### src/rtl/instr_seq_pkg.sv
// Shared types and defaults for the instruction fetch sequencer.
// Latency: n/a (declarations only).
// Backpressure: n/a (declarations only).
package instr_seq_pkg;

  localparam int              DEF_PC_W    = 6;
  localparam int              DEF_DATA_W  = 8;
  localparam logic [7:0]      DEF_HALT_OP = 8'h80;

  typedef enum logic [2:0] {
    ST_IDLE,
    ST_FETCH_OP,
    ST_FETCH_A1,
    ST_FETCH_A2,
    ST_ISSUE,
    ST_EXEC,
    ST_HALT
  } state_t;

  // Operand byte count implied by the two top opcode bits.
  function automatic logic [1:0] op_count(input logic [7:0] opcode);
    logic [1:0] cnt;
    unique case (opcode[7:6])
      2'b11:   cnt = 2'd2;
      2'b10:   cnt = 2'd0;
      default: cnt = 2'd1;
    endcase
    return cnt;
  endfunction

endpackage

### src/rtl/instr_fetch_sequencer_pc_reg.sv
// Program counter register with increment / load / hold control.
// Latency: inc or load takes effect on the next rising clock edge.
// Backpressure: none; holds its value whenever neither control is asserted.
//
// Ports: clock, reset (async active-low), inc (pc+1 modulo 2^PC_W),
//        load (pc <= load_val, wins over inc), load_val, pc.
module pc_reg #(
  parameter int PC_W = 6
) (
  input  logic            clock,
  input  logic            reset,
  input  logic            inc,
  input  logic            load,
  input  logic [PC_W-1:0] load_val,
  output logic [PC_W-1:0] pc
);

  logic [PC_W-1:0] pc_q;

  always_ff @(posedge clock or negedge reset) begin
    if (!reset) begin
      pc_q <= '0;
    end else if (load) begin
      pc_q <= load_val;
    end else if (inc) begin
      // Natural overflow gives the required wrap from all-ones to zero.
      pc_q <= pc_q + 1'b1;
    end
  end

  assign pc = pc_q;

endmodule

### src/rtl/instr_fetch_sequencer.sv
// Fetches opcode plus 0..2 operand bytes, issues the instruction, waits for execution.
// Latency: (1 + operands) fetch cycles + 1 issue cycle + 1 exec cycle with zero-wait partners.
// Backpressure: mem_req holds until mem_ready; instr_valid holds until instr_ready; exec waits for exec_done.
//
// Ports: clock/reset (async active-low); start pulse leaves IDLE.
//        mem_req/mem_addr/mem_rdata/mem_ready : byte read port into program memory.
//        instr_valid/instr_ready/instr_*      : assembled instruction towards execute.
//        exec_done/jmp_taken/jmp_addr         : completion and optional jump from execute.
//        pc, halted                           : status.
module instr_fetch_sequencer
  import instr_seq_pkg::*;
#(
  parameter int                PC_W    = DEF_PC_W,
  parameter int                DATA_W  = DEF_DATA_W,
  parameter logic [DATA_W-1:0] HALT_OP = DEF_HALT_OP
) (
  input  logic              clock,
  input  logic              reset,
  input  logic              start,
  output logic              mem_req,
  output logic [PC_W-1:0]   mem_addr,
  input  logic [DATA_W-1:0] mem_rdata,
  input  logic              mem_ready,
  output logic              instr_valid,
  input  logic              instr_ready,
  output logic [DATA_W-1:0] instr_opcode,
  output logic [DATA_W-1:0] instr_arg1,
  output logic [DATA_W-1:0] instr_arg2,
  output logic [PC_W-1:0]   instr_pc,
  input  logic              exec_done,
  input  logic              jmp_taken,
  input  logic [PC_W-1:0]   jmp_addr,
  output logic [PC_W-1:0]   pc,
  output logic              halted
);

  state_t state, state_nxt;

  logic [DATA_W-1:0] opcode_q;
  logic [DATA_W-1:0] arg1_q;
  logic [DATA_W-1:0] arg2_q;
  logic [PC_W-1:0]   instr_pc_q;
  logic              pc_inc;
  logic              pc_load;
  logic              xfer;

  // Operand count comes from the top bits of the opcode byte.
  logic [1:0] cnt_rdata;
  logic [1:0] cnt_latched;
  assign cnt_rdata   = op_count(mem_rdata[DATA_W-1 -: 8]);
  assign cnt_latched = op_count(opcode_q[DATA_W-1 -: 8]);

  pc_reg #(
    .PC_W(PC_W)
  ) u_pc_reg (
    .clock    (clock),
    .reset    (reset),
    .inc      (pc_inc),
    .load     (pc_load),
    .load_val (jmp_addr),
    .pc       (pc)
  );

  // State register
  always_ff @(posedge clock or negedge reset) begin
    if (!reset) begin
      state <= ST_IDLE;
    end else begin
      state <= state_nxt;
    end
  end

  // Next-state logic
  always_comb begin
    state_nxt = state;
    unique case (state)
      ST_IDLE:     if (start) state_nxt = ST_FETCH_OP;
      ST_FETCH_OP: if (mem_ready) state_nxt = (cnt_rdata != 2'd0) ? ST_FETCH_A1 : ST_ISSUE;
      ST_FETCH_A1: if (mem_ready) state_nxt = (cnt_latched == 2'd2) ? ST_FETCH_A2 : ST_ISSUE;
      ST_FETCH_A2: if (mem_ready) state_nxt = ST_ISSUE;
      ST_ISSUE:    if (instr_ready) state_nxt = (opcode_q == HALT_OP) ? ST_HALT : ST_EXEC;
      ST_EXEC:     if (exec_done) state_nxt = ST_FETCH_OP;
      ST_HALT:     state_nxt = ST_HALT;
      default:     state_nxt = ST_IDLE;
    endcase
  end

  // Output / control decode
  always_comb begin
    mem_req     = 1'b0;
    instr_valid = 1'b0;
    halted      = 1'b0;
    pc_load     = 1'b0;
    unique case (state)
      ST_FETCH_OP, ST_FETCH_A1, ST_FETCH_A2: mem_req = 1'b1;
      ST_ISSUE:                             instr_valid = 1'b1;
      ST_EXEC:                              pc_load = exec_done & jmp_taken;
      ST_HALT:                              halted = 1'b1;
      default:                              ;
    endcase
  end

  assign xfer     = mem_req & mem_ready;
  // Every transferred byte advances the PC, operand bytes included.
  assign pc_inc   = xfer;
  assign mem_addr = pc;

  // Instruction assembly registers; stable through ISSUE because no fetch happens there.
  always_ff @(posedge clock or negedge reset) begin
    if (!reset) begin
      opcode_q   <= '0;
      arg1_q     <= '0;
      arg2_q     <= '0;
      instr_pc_q <= '0;
    end else if (xfer) begin
      unique case (state)
        ST_FETCH_OP: begin
          opcode_q   <= mem_rdata;
          arg1_q     <= '0;
          arg2_q     <= '0;
          instr_pc_q <= pc;
        end
        ST_FETCH_A1: arg1_q <= mem_rdata;
        ST_FETCH_A2: arg2_q <= mem_rdata;
        default:     ;
      endcase
    end
  end

  assign instr_opcode = opcode_q;
  assign instr_arg1   = arg1_q;
  assign instr_arg2   = arg2_q;
  assign instr_pc     = instr_pc_q;

endmodule

### config.mk
export PLATFORM = asap7
export DESIGN_NAME = instr_fetch_sequencer
export DESIGN_NICKNAME = d
export VERILOG_FILES = /design/src/rtl/instr_seq_pkg.sv /design/src/rtl/instr_fetch_sequencer_pc_reg.sv /design/src/rtl/instr_fetch_sequencer.sv
export SDC_FILE = /design/constraint.sdc
export NUM_CORES = 1
export LEC_CHECK = 0
export BUFFER_PORTS_ARGS = -buffer_cell BUFx2_ASAP7_75t_R
export CAP_MARGIN = 20
export CORE_MARGIN = 2.5
export CORE_UTILIZATION = 57
export CORNER = BC
export CTS_CLUSTER_SIZE = 10
export DETAILED_ROUTE_END_ITERATION = 6
export GPL_TIMING_DRIVEN = 0
export HOLD_SLACK_MARGIN = 2.0
export PLACE_DENSITY = 0.86
export SLEW_MARGIN = 5
export SYNTH_ARGS = -nofsm -noshare
export SYNTH_HDL_FRONTEND = slang
export SYNTH_SLANG_ARGS = --single-unit
### constraint.sdc
# times in ps, capacitances in fF
create_clock -name clock -period 300 [get_ports clock]
set_clock_uncertainty 10 [all_clocks]
set_input_delay 60 -clock clock [delete_from_list [all_inputs] [get_ports clock]]
set_output_delay 60 -clock clock [all_outputs]
set_load 1 [all_outputs]
==> results of run 1 <==
[cells by family (layout without fill, tap and decap cells)]
kind of cell | count (synthesis) | count (layout) | share of synthesized area
AOI/OAI and AO/OA | 60 | 60 | 0.1950
xor gates and xnor gates | 4 | 4 | 0.02151
buffers and inverters | 57 | 130 | 0.1109
DFF | 39 | 39 | 0.4847
other | 1 | 39 | 0.001434
and+or+nand+nor | 59 | 59 | 0.1864
[power breakdown]
part / switching [mW] / total [mW] / internal (mW)
Combinational: 0.303 / 0.670 / 0.367
Clock: 0.0656 / 0.120 / 0.0546
Sequential: 0.0593 / 0.394 / 0.335
Total: 0.428 / 1.18 / 0.756
[cell usage after synthesis]
library cell / count / share of area
DFFASRHQNx1: 39 / 0.48
INVx1: 39 / 0.056
AO21x1: 27 / 0.077
OA21x2: 17 / 0.057
AND2x2: 15 / 0.043
AND3x1: 12 / 0.034
OAI21x1: 12 / 0.046
OR2x2: 11 / 0.032
BUFx2: 7 / 0.017
OR3x1: 6 / 0.017
BUFx6f: 5 / 0.024
OR4x1: 4 / 0.013
BUFx3: 3 / 0.0086
INVx2: 3 / 0.0057
NAND2x1: 3 / 0.0086
XNOR2x2: 3 / 0.016
AND2x4: 2 / 0.0096
AND4x1: 2 / 0.0067
OA211x2: 2 / 0.0076
AND5x2: 1 / 0.0096
AO21x2: 1 / 0.0033
AO32x1: 1 / 0.0038
NAND2x2: 1 / 0.0048
NOR2x1: 1 / 0.0029
NOR2x2: 1 / 0.0048
TIEHIx1: 1 / 0.0014
XNOR2x1: 1 / 0.0057
[area by class of cell]
type	instances	area (um^2)	area share
Buffer	15	1.502	0.03829
Clock buffer	7	0.7144	0.01822
Clock inverter	1	0.08748	0.002230
Inverter	42	1.881	0.04796
Multi-Input combinational cell	123	12.29	0.3134
Sequential cell	39	14.78	0.3770
Tap cell	52	1.516	0.03866
Tie cell	39	1.706	0.04349
Timing Repair Buffer	65	4.739	0.1208
[metrics by stage]
stage	total power, mW	utilization
after detailed placement	1.078	0.7563
after global placement	1.069	0.7563
final	1.184	0.7721
after global routing	1.234	0.7721
after CTS	1.194	0.7721
after floorplan	0.8860	-
[worst register-to-register path, stage by stage, from the launching register on]
cell	delay, ps
DFFASRHQNx1	46
BUFx6f	19
NAND2x2	21
NOR2x2	22
AND2x4	22
BUFx6f	17
OAI21x1	11
OA21x2	17
[path summary, 6_finish.rpt]
path                                           start                    endpoint  depth (start not counted)
min                                      jmp_addr[0]  u_pc_reg.pc[0]$_DFFE_PN0P_                          2
min in group asynchronous                      reset   instr_arg1[5]$_DFFE_PN0P_                          1
min reg2reg                instr_arg2[0]$_DFFE_PN0P_   instr_arg2[0]$_DFFE_PN0P_                          2
max in group asynchronous                      reset  u_pc_reg.pc[3]$_DFFE_PN0P_                          1
max reg2reg                     state[2]$_DFFE_PN0P_   instr_arg1[2]$_DFFE_PN0P_                          7
max                             state[1]$_DFFE_PN0P_                      halted                          5
[layer usage]
layer,vias up,wire [um],part of all wire,GRT usage
M6,0,0,0,0
M4,46,102,0.15,0.03054
M3,172,320,0.46,0.1082
M7,-,0,0,0
M2,1175,229,0.33,0.1169
M1,877,-,-,-
M5,0,51,0.073,0.02581
==> impl_metrics.csv, run 1 <==
group,metric,value,unit
synth,yosysWarnings,1,
global_routing,grt_overflow_total,0,
layout,layout.nets,351,
setup_path,path_cells,"BUFx6f > INVx1 > BUFx2 > AND3x1 > BUFx2",
die,row_count,26,
layout,finalNonFillerCells,383,
outcome,status,"complete, no violations",
timing,setup-tns-final,0,ps
clocking,ctsHoldBuffers,0,
placement,dp_cells,375,
clocking,ctsResizeCount,0,
setup_path,worst_ep_required_time,230,ps
timing,post-route-min-period,252.3,ps
global_routing,grt_max_degree,40,
job,maxCapViolCount,0,
pwr,power_density,30200,nW/um^2
routing,routed_via_density,5.927,
setup_path,cpPeakStageDelay,46,ps
pwr,power_leakage,19.52,nW
synth,synthCells,220,
setup_path,cp_slowest_cell,"DFFASRHQNx1",
setup_path,crit_path_end_kind,"output port",
timing,rsz0062_at_grt,"no",
routing,dr.first_iter.drc_count,88,
timing,worst_slew_margin_rel,0.6130,
die,start_util,0.6004,
die,core,50.80,um^2
layout,area_growth,28.59,%
die,dieArea,151.7,um^2
clocking,cts_tree,"done",
clocking,cts-buffers-inserted,5,
routing,ant_nets,0,
die,design.portCount,66,
setup_path,worstPathArrival,182,ps
layout,final_common_cell,"BUFx2",
clocking,cts_max_path_buffers,2,
timing,slew_viol_final,0,
pwr,peakVddDrop,5.891,mV
timing,setup-violations-final,0,
die,die_h,12.32,um
layout,fin_area,39.22,um^2
layout,most-common-layout-cells,"BUFx2, INVx1, DFFASRHQNx1, TIEHIx1, AO21x1",
placement,dp_hpwl,573.3,um
routing,drc,0,
routing,num_vias,2270,
clocking,cts_post_setup_buffers_inserted,0,
timing,post-route-period-util,0.8409,
synth,synth_seq_cells,39,
placement,io_buffers,65,
setup_path,path_common_cell,"BUFx2",
synth,ys_types,27,
setup_path,cp_top_family,"buffers and inverters",
clocking,clk_latency,40,ps
global_routing,grt_pass1_vias,2152,
routing,first_pass_iters,2,
placement,placed_area,38.42,um^2
clocking,clk_pin_slew,26,ps
die,fp.dieW,12.32,um
setup_path,startpoint_type,"flip-flop",
timing,fmax,3964,MHz
routing,wl,703,um
setup_path,crit_buf_inv,4,
placement,dpl_worst_slack,93.72,ps
setup_path,crit_type,"reg2out",
timing,hold_ws,20.82,ps
layout,num_antenna_cells,0,
clocking,root_buffer,"BUFx2",
hold_path,min_path_type,"in2reg",
timing,fin_ws,47.72,ps
clocking,h-tree-depth,2,
placement,gp_congestion,0.5431,
layout,nFillCells,284,
global_routing,grt_usage,0.05732,
clocking,cts_sinks,39,
setup_path,ff2ff_setup_slack,104,ps
global_routing,grt_pass1_wl,1106,um
setup_path,critical_path.max_fanout,10,
routing,wl_per_cell,1.836,um
synth,synth-seq-area-share,0.4847,
synth,syn_avg_cell_area,0.1386,um^2
synth,syn_area,30.50,um^2
timing,timing_hold_violations_final,0,
timing,worstMarginPinSlew,123.9,ps
layout,drive_gt1_frac,0.4381,
No activity file was read; power rests on OpenSTA's default activity.
==> run 2: changes to the inputs <==
--- a/config.mk
+++ b/config.mk
@@ -8,13 +8,13 @@
 export BUFFER_PORTS_ARGS = -buffer_cell BUFx2_ASAP7_75t_R
 export CAP_MARGIN = 20
 export CORE_MARGIN = 2.5
-export CORE_UTILIZATION = 57
+export CORE_UTILIZATION = 48
 export CORNER = BC
 export CTS_CLUSTER_SIZE = 10
 export DETAILED_ROUTE_END_ITERATION = 6
 export GPL_TIMING_DRIVEN = 0
 export HOLD_SLACK_MARGIN = 2.0
-export PLACE_DENSITY = 0.86
+export PLACE_DENSITY = 0.78
 export SLEW_MARGIN = 5
 export SYNTH_ARGS = -nofsm -noshare
 export SYNTH_HDL_FRONTEND = slang
==> constraint.sdc (replaced) <==
# times in ps, capacitances in fF
create_clock -name clock -period 220 [get_ports clock]
set_clock_uncertainty 10 [all_clocks]
set_input_delay 44 -clock clock [delete_from_list [all_inputs] [get_ports clock]]
set_output_delay 44 -clock clock [all_outputs]
set_load 1 [all_outputs]
==> run 2 against run 1 <==
Compared with the run above: combinational power increased by 40%; cell count increased by 1.6%; critical endpoint is now instr_valid; sequential share of layout area decreased by 0.22 points; critical path type unchanged; critical path depth unchanged; design area increased by 0.59%.
==> impl_metrics.csv, run 2 (synthesis results as in run 1) <==
group,metric,value,unit
placement,io_buffers,65,
routing,dr_wl_m4,93,um
clocking,clk_latency,39,ps
clocking,cts_sinks,39,
routing,drc,0,
routing,routed.top_layer,"M5",
pwr,power_leakage,19.64,nW
die,dieArea,168.2,um^2
layout,final_common_cell,"BUFx2",
layout,area_growth,29.35,%
job,maxCapViolCount,0,
timing,worstMarginPinSlew,125.8,ps
setup_path,ff2ff_setup_slack,25,ps
setup_path,cp_top_family,"flip-flops",
placement,dp_hpwl,584.2,um
die,core,59.60,um^2
setup_path,endpoint,"instr_valid",
setup_path,cpPeakStageDelay,46,ps
routing,wl_m2,238,um
timing,fmax,4659,MHz
timing,worst_slew_margin_rel,0.6069,
routing,ant_nets,0,
outcome,status,"complete, no violations",
timing,slew_viol_final,0,
global_routing,grt_overflow_total,0,
global_routing,grt_max_degree,40,
setup_path,cp.depth,5,
die,die_h,12.97,um
setup_path,path_cells,"BUFx6f > BUFx6f > AND2x4 > AND2x2 > BUFx2",
global_routing,grt_pass1_wl,1117,um
clocking,cts_tree,"done",
layout,fin_area,39.45,um^2
placement,gp_congestion,0.5225,
die,start_util,0.5117,
routing,num_vias,2282,
pwr,power_density,40540,nW/um^2
setup_path,worst_ep_required_time,166,ps
pwr,total_power,1.599,mW
setup_path,path_common_cell,"BUFx6f",
clocking,ctsHoldBuffers,0,
setup_path,r2r_cells,7,
hold_path,worstHoldStart,"jmp_addr[0]",
clocking,h-tree-depth,2,
clocking,clk_pin_slew,25,ps
timing,post-route-min-period,214.7,ps
routing,first_pass_iters,3,
global_routing,grt_usage,0.05209,
timing,timing_hold_violations_final,0,
layout,num_antenna_cells,0,
setup_path,crit_path_start,"state[1]$_DFFE_PN0P_",
routing,routed_via_density,5.866,
routing,wl_per_cell,1.833,um
routing,dr.first_iter.drc_count,80,
setup_path,startpoint_type,"flip-flop",
clocking,cts-buffers-inserted,5,
layout,drive_gt1_frac,0.4444,
routing,wl,713,um
routing,m3_length,324,um
die,design.portCount,66,
setup_path,reg2reg_to,"instr_arg1[0]$_DFFE_PN0P_",
timing,setup-violations-final,0,
setup_path,crit_buf_inv,3,
global_routing,grt_pass1_vias,2159,
layout,most-common-layout-cells,"BUFx2, DFFASRHQNx1, TIEHIx1, INVx1, AO21x1",
setup_path,critical_path.max_fanout,7,
placement,placed_area,38.53,um^2
setup_path,cp_slowest_cell,"DFFASRHQNx1",
setup_path,crit_path_end_kind,"output port",
layout,layout.nets,354,
setup_path,crit_type,"reg2out",
die,row_count,28,
clocking,cts_max_path_buffers,2,
timing,post-route-period-util,0.9757,
setup_path,r2r_start,"state[2]$_DFFE_PN0P_",
clocking,root_buffer,"BUFx2",
die,fp.dieW,12.97,um
pwr,peakVddDrop,7.953,mV
setup_path,worstPathArrival,161,ps
hold_path,min_path_type,"in2reg",
==> run 2: cell count changes in the layout (fill, tap and decap cells not counted), sizes merged <==
cell / before / now
BUF: 87 / 89
==> run 2: what timing repair did <==
item,in CTS,in global routing
setup endpoints to repair,1,1
hold endpoints to repair,0,0
gates cloned,0,0
gates resized for setup,3,0
pin swaps,0,0
setup buffers,0,3
==> run 2: worst register-to-register path, stage delays in order, from the launching register on <==
cell,delay [ps]
DFFASRHQNx1,45
BUFx6f,19
NAND2x2,21
NOR2x2,22
AND2x4,22
BUFx6f,17
OAI21x1,11
OA21x2,17
==> run 2: worst min path at each step <==
stage                                            end  slack [ps]  cells past startpoint
after floorplan            instr_arg1[0]$_DFFE_PN0P_          17                      0
after global placement     instr_arg2[2]$_DFFE_PN0P_          38                      2
after detailed placement   instr_arg2[4]$_DFFE_PN0P_          38                      2
after CTS                 u_pc_reg.pc[0]$_DFFE_PN0P_           6                      2
after global routing      u_pc_reg.pc[0]$_DFFE_PN0P_           4                      2
final                     u_pc_reg.pc[0]$_DFFE_PN0P_           6                      2
==> run 2: layout make-up <==
type | instances | area (um^2)
Clock buffer | 6 | 0.4374
Fill cell | 348 | 20.15
Multi-Input combinational cell | 123 | 12.29
Sequential cell | 39 | 14.78
Buffer | 15 | 1.575
Timing Repair Buffer | 68 | 5.059
Inverter | 42 | 1.895
Clock inverter | 1 | 0.07290
Tap cell | 56 | 1.633
Tie cell | 39 | 1.706
==> run 2: routing by layer <==
metal / up-vias / global-route usage
M4: 43 / 0.02693
M6: 0 / 0
M2: 1194 / 0.1074
M5: 0 / 0.02306
M3: 163 / 0.09862
M7: - / 0
M1: 882 / -
==> run 2: power by group <==
group	internal [mW]	leakage, nW	switching, mW
combinational	0.522	14.9	0.417
clock	0.0392	0.310	0.0856
sequential	0.456	4.48	0.0795
total	1.02	19.6	0.582
==> run 2: stage by stage <==
stage                       util  setup TNS (ps)  setup WS [ps]  hold WS [ps]  std cells
final                     0.6619               0          5.348         6.262        389
after CTS                 0.6566               0        0.05163         6.038        386
after global routing      0.6619         -0.3509        -0.3509         4.282        389
after global placement    0.6465               0          30.07         37.62        379
after floorplan                -               0          41.94         17.10        258
after detailed placement  0.6465               0          28.36         37.60        379
==> run 3: changes to the inputs <==
--- a/config.mk
+++ b/config.mk
@@ -8,13 +8,12 @@
 export BUFFER_PORTS_ARGS = -buffer_cell BUFx2_ASAP7_75t_R
 export CAP_MARGIN = 20
 export CORE_MARGIN = 2.5
-export CORE_UTILIZATION = 48
+export CORE_UTILIZATION = 57
 export CORNER = BC
 export CTS_CLUSTER_SIZE = 10
 export DETAILED_ROUTE_END_ITERATION = 6
-export GPL_TIMING_DRIVEN = 0
 export HOLD_SLACK_MARGIN = 2.0
-export PLACE_DENSITY = 0.78
+export PLACE_DENSITY = 0.86
 export SLEW_MARGIN = 5
 export SYNTH_ARGS = -nofsm -noshare
 export SYNTH_HDL_FRONTEND = slang
==> constraint.sdc (replaced) <==
# times in ps, capacitances in fF
create_clock -name clock -period 270 [get_ports clock]
set_clock_uncertainty 10 [all_clocks]
set_input_delay 54 -clock clock [delete_from_list [all_inputs] [get_ports clock]]
set_output_delay 54 -clock clock [all_outputs]
set_load 1 [all_outputs]
==> run 3 against run 2 <==
Compared with the run above: via count is 2.1% lower; die area fell by 9.9%; clock power increased by 14%; sequential power decreased by 15%; setup slack improved by 21 ps; global-route usage is 0.34 points higher; largest cell class unchanged; largest power group unchanged; sequential share of layout area is 1.5 points higher.
==> impl_metrics.csv, run 3 (synthesis results as in run 1) <==
group,metric,value,unit
setup_path,startpoint_type,"flip-flop",
setup_path,crit_type,"reg2out",
clocking,clk_latency,39,ps
layout,most-common-layout-cells,"BUFx2, INVx1, DFFASRHQNx1, TIEHIx1, AO21x1",
timing,post-route-min-period,244.1,ps
outcome,status,"complete, no violations",
routing,drc,0,
timing,worstMarginPinSlew,131.2,ps
timing,slew_viol_final,0,
pwr,switching_share,0.3640,
job,maxCapViolCount,0,
timing,rsz0062_at_grt,"no",
routing,dr.first_iter.drc_count,79,
layout,finalNonFillerCells,370,
placement,dpl_worst_slack,62.73,ps
global_routing,grt_pass1_wl,1073,um
clocking,h-tree-depth,2,
layout,final_common_cell,"BUFx2",
layout,area_growth,24.38,%
die,fp.dieW,12.32,um
placement,dp_cells,362,
timing,setup-violations-final,0,
clocking,root_buffer,"BUFx2",
layout,num_antenna_cells,0,
placement,gp_congestion,0.5410,
clocking,cts-buffers-inserted,5,
clocking,cts_post_setup_buffers_inserted,0,
setup_path,worst_ep_required_time,206,ps
timing,setup-tns-final,0,ps
routing,ant_nets,0,
global_routing,grt_overflow_total,0,
die,design.portCount,66,
hold_path,min_path_type,"in2reg",
clocking,cts_sinks,39,
pwr,power_density,33540,nW/um^2
setup_path,critical_path.max_fanout,14,
placement,io_buffers,65,
die,row_count,26,
layout,layout.nets,338,
pwr,switchingPower,0.4631,mW
timing,fmax,4097,MHz
clocking,ctsHoldBuffers,0,
pwr,peakVddDrop,6.457,mV
timing,timing_hold_violations_final,0,
timing,fin_ws,25.94,ps
routing,routed_via_density,6.035,
global_routing,grt_pass1_vias,2054,
routing,first_pass_iters,2,
setup_path,worstPathArrival,180,ps
layout,nFillCells,259,
timing,post-route-period-util,0.9039,
pwr,combPwrFrac,0.532,
pwr,pwr-share-seq,0.357,
routing,wl_per_cell,1.854,um
clocking,ctsResizeCount,0,
clocking,cts_max_path_buffers,2,
clocking,clk_pin_slew,27,ps
routing,num_vias,2233,
layout,drive_gt1_frac,0.4151,
timing,worst_slew_margin_rel,0.5901,
pwr,power_leakage,18.22,nW
die,start_util,0.6004,
die,core,50.80,um^2
placement,dp_hpwl,546.6,um
global_routing,grt_max_degree,40,
clocking,cts_tree,"done",
global_routing,grt_usage,0.05552,
pwr,internal-power,0.8092,mW
pwr,pwr-share-clk,0.111,
die,dieArea,151.7,um^2
die,die_h,12.32,um
routing,wl,686,um
setup_path,crit_path_end_kind,"output port",
==> run 3: cell count changes in the layout (fill, tap and decap cells not counted), sizes merged <==
| cell | delta |
|---|---|
| BUF | -15 |
==> run 3: stage by stage <==
stage | total power [mW] | area (um^2) | utilization | hold WS, ps
final | 1.272 | 37.94 | 0.7468 | 14.75
after CTS | 1.285 | 37.94 | 0.7468 | 13.64
after global routing | 1.330 | 37.94 | 0.7468 | 11.37
after detailed placement | 1.147 | 37.09 | 0.7302 | 37.97
after global placement | 1.137 | 37.09 | 0.7302 | 37.52
after floorplan | 0.9844 | 32.16 | - | 27.10
==> run 3: worst max-delay path: stages, from the launching register on <==
cell	delay, ps
DFFASRHQNx1	43
BUFx3	22
INVx1	36
AND3x1	25
BUFx2	14
==> run 3: layout make-up <==
cell class | instances | area [um^2] | area share
Multi-Input combinational cell | 123 | 12.29 | 0.3240
Clock buffer | 7 | 0.7727 | 0.02037
Inverter | 42 | 1.881 | 0.04958
Timing Repair Buffer | 67 | 4.913 | 0.1295
Tie cell | 39 | 1.706 | 0.04497
Tap cell | 52 | 1.516 | 0.03997
Sequential cell | 39 | 14.78 | 0.3897
Clock inverter | 1 | 0.07290 | 0.001922
==> run 3: worst paths after layout <==
path                                            from                    endpoint  slack (ps)  cells after the start
max in group asynchronous                      reset  u_pc_reg.pc[5]$_DFFE_PN0P_         199                      1
max                             state[1]$_DFFE_PN0P_                      halted          26                      4
max reg2reg                     state[2]$_DFFE_PN0P_   instr_arg1[2]$_DFFE_PN0P_          55                      5
min                                      jmp_addr[0]  u_pc_reg.pc[0]$_DFFE_PN0P_          15                      2
min reg2reg                instr_arg2[3]$_DFFE_PN0P_   instr_arg2[3]$_DFFE_PN0P_          39                      2
min in group asynchronous                      reset   instr_arg1[4]$_DFFE_PN0P_          23                      1
==> run 3: routing by layer <==
| metal | GRT usage | routed length [um] | vias up |
|---|---|---|---|
| M2 | 0.1174 | 226 | 1170 |
| M5 | 0.02715 | 59 | 0 |
| M4 | 0.03028 | 100 | 41 |
| M6 | 0 | 0 | 0 |
| M1 | - | - | 852 |
| M7 | 0 | 0 | - |
| M3 | 0.09920 | 299 | 170 |
==> run 3: power groups by stage <==
| stage | logic, mW | registers (mW) | clock network, mW |
|---|---|---|---|
| after global routing | 0.716 | 0.462 | 0.151 |
| after global placement | 0.677 | 0.459 | 0 |
| after floorplan | 0.548 | 0.436 | 0 |
| after detailed placement | 0.685 | 0.462 | 0 |
| final | 0.676 | 0.454 | 0.142 |
| after CTS | 0.688 | 0.454 | 0.143 |
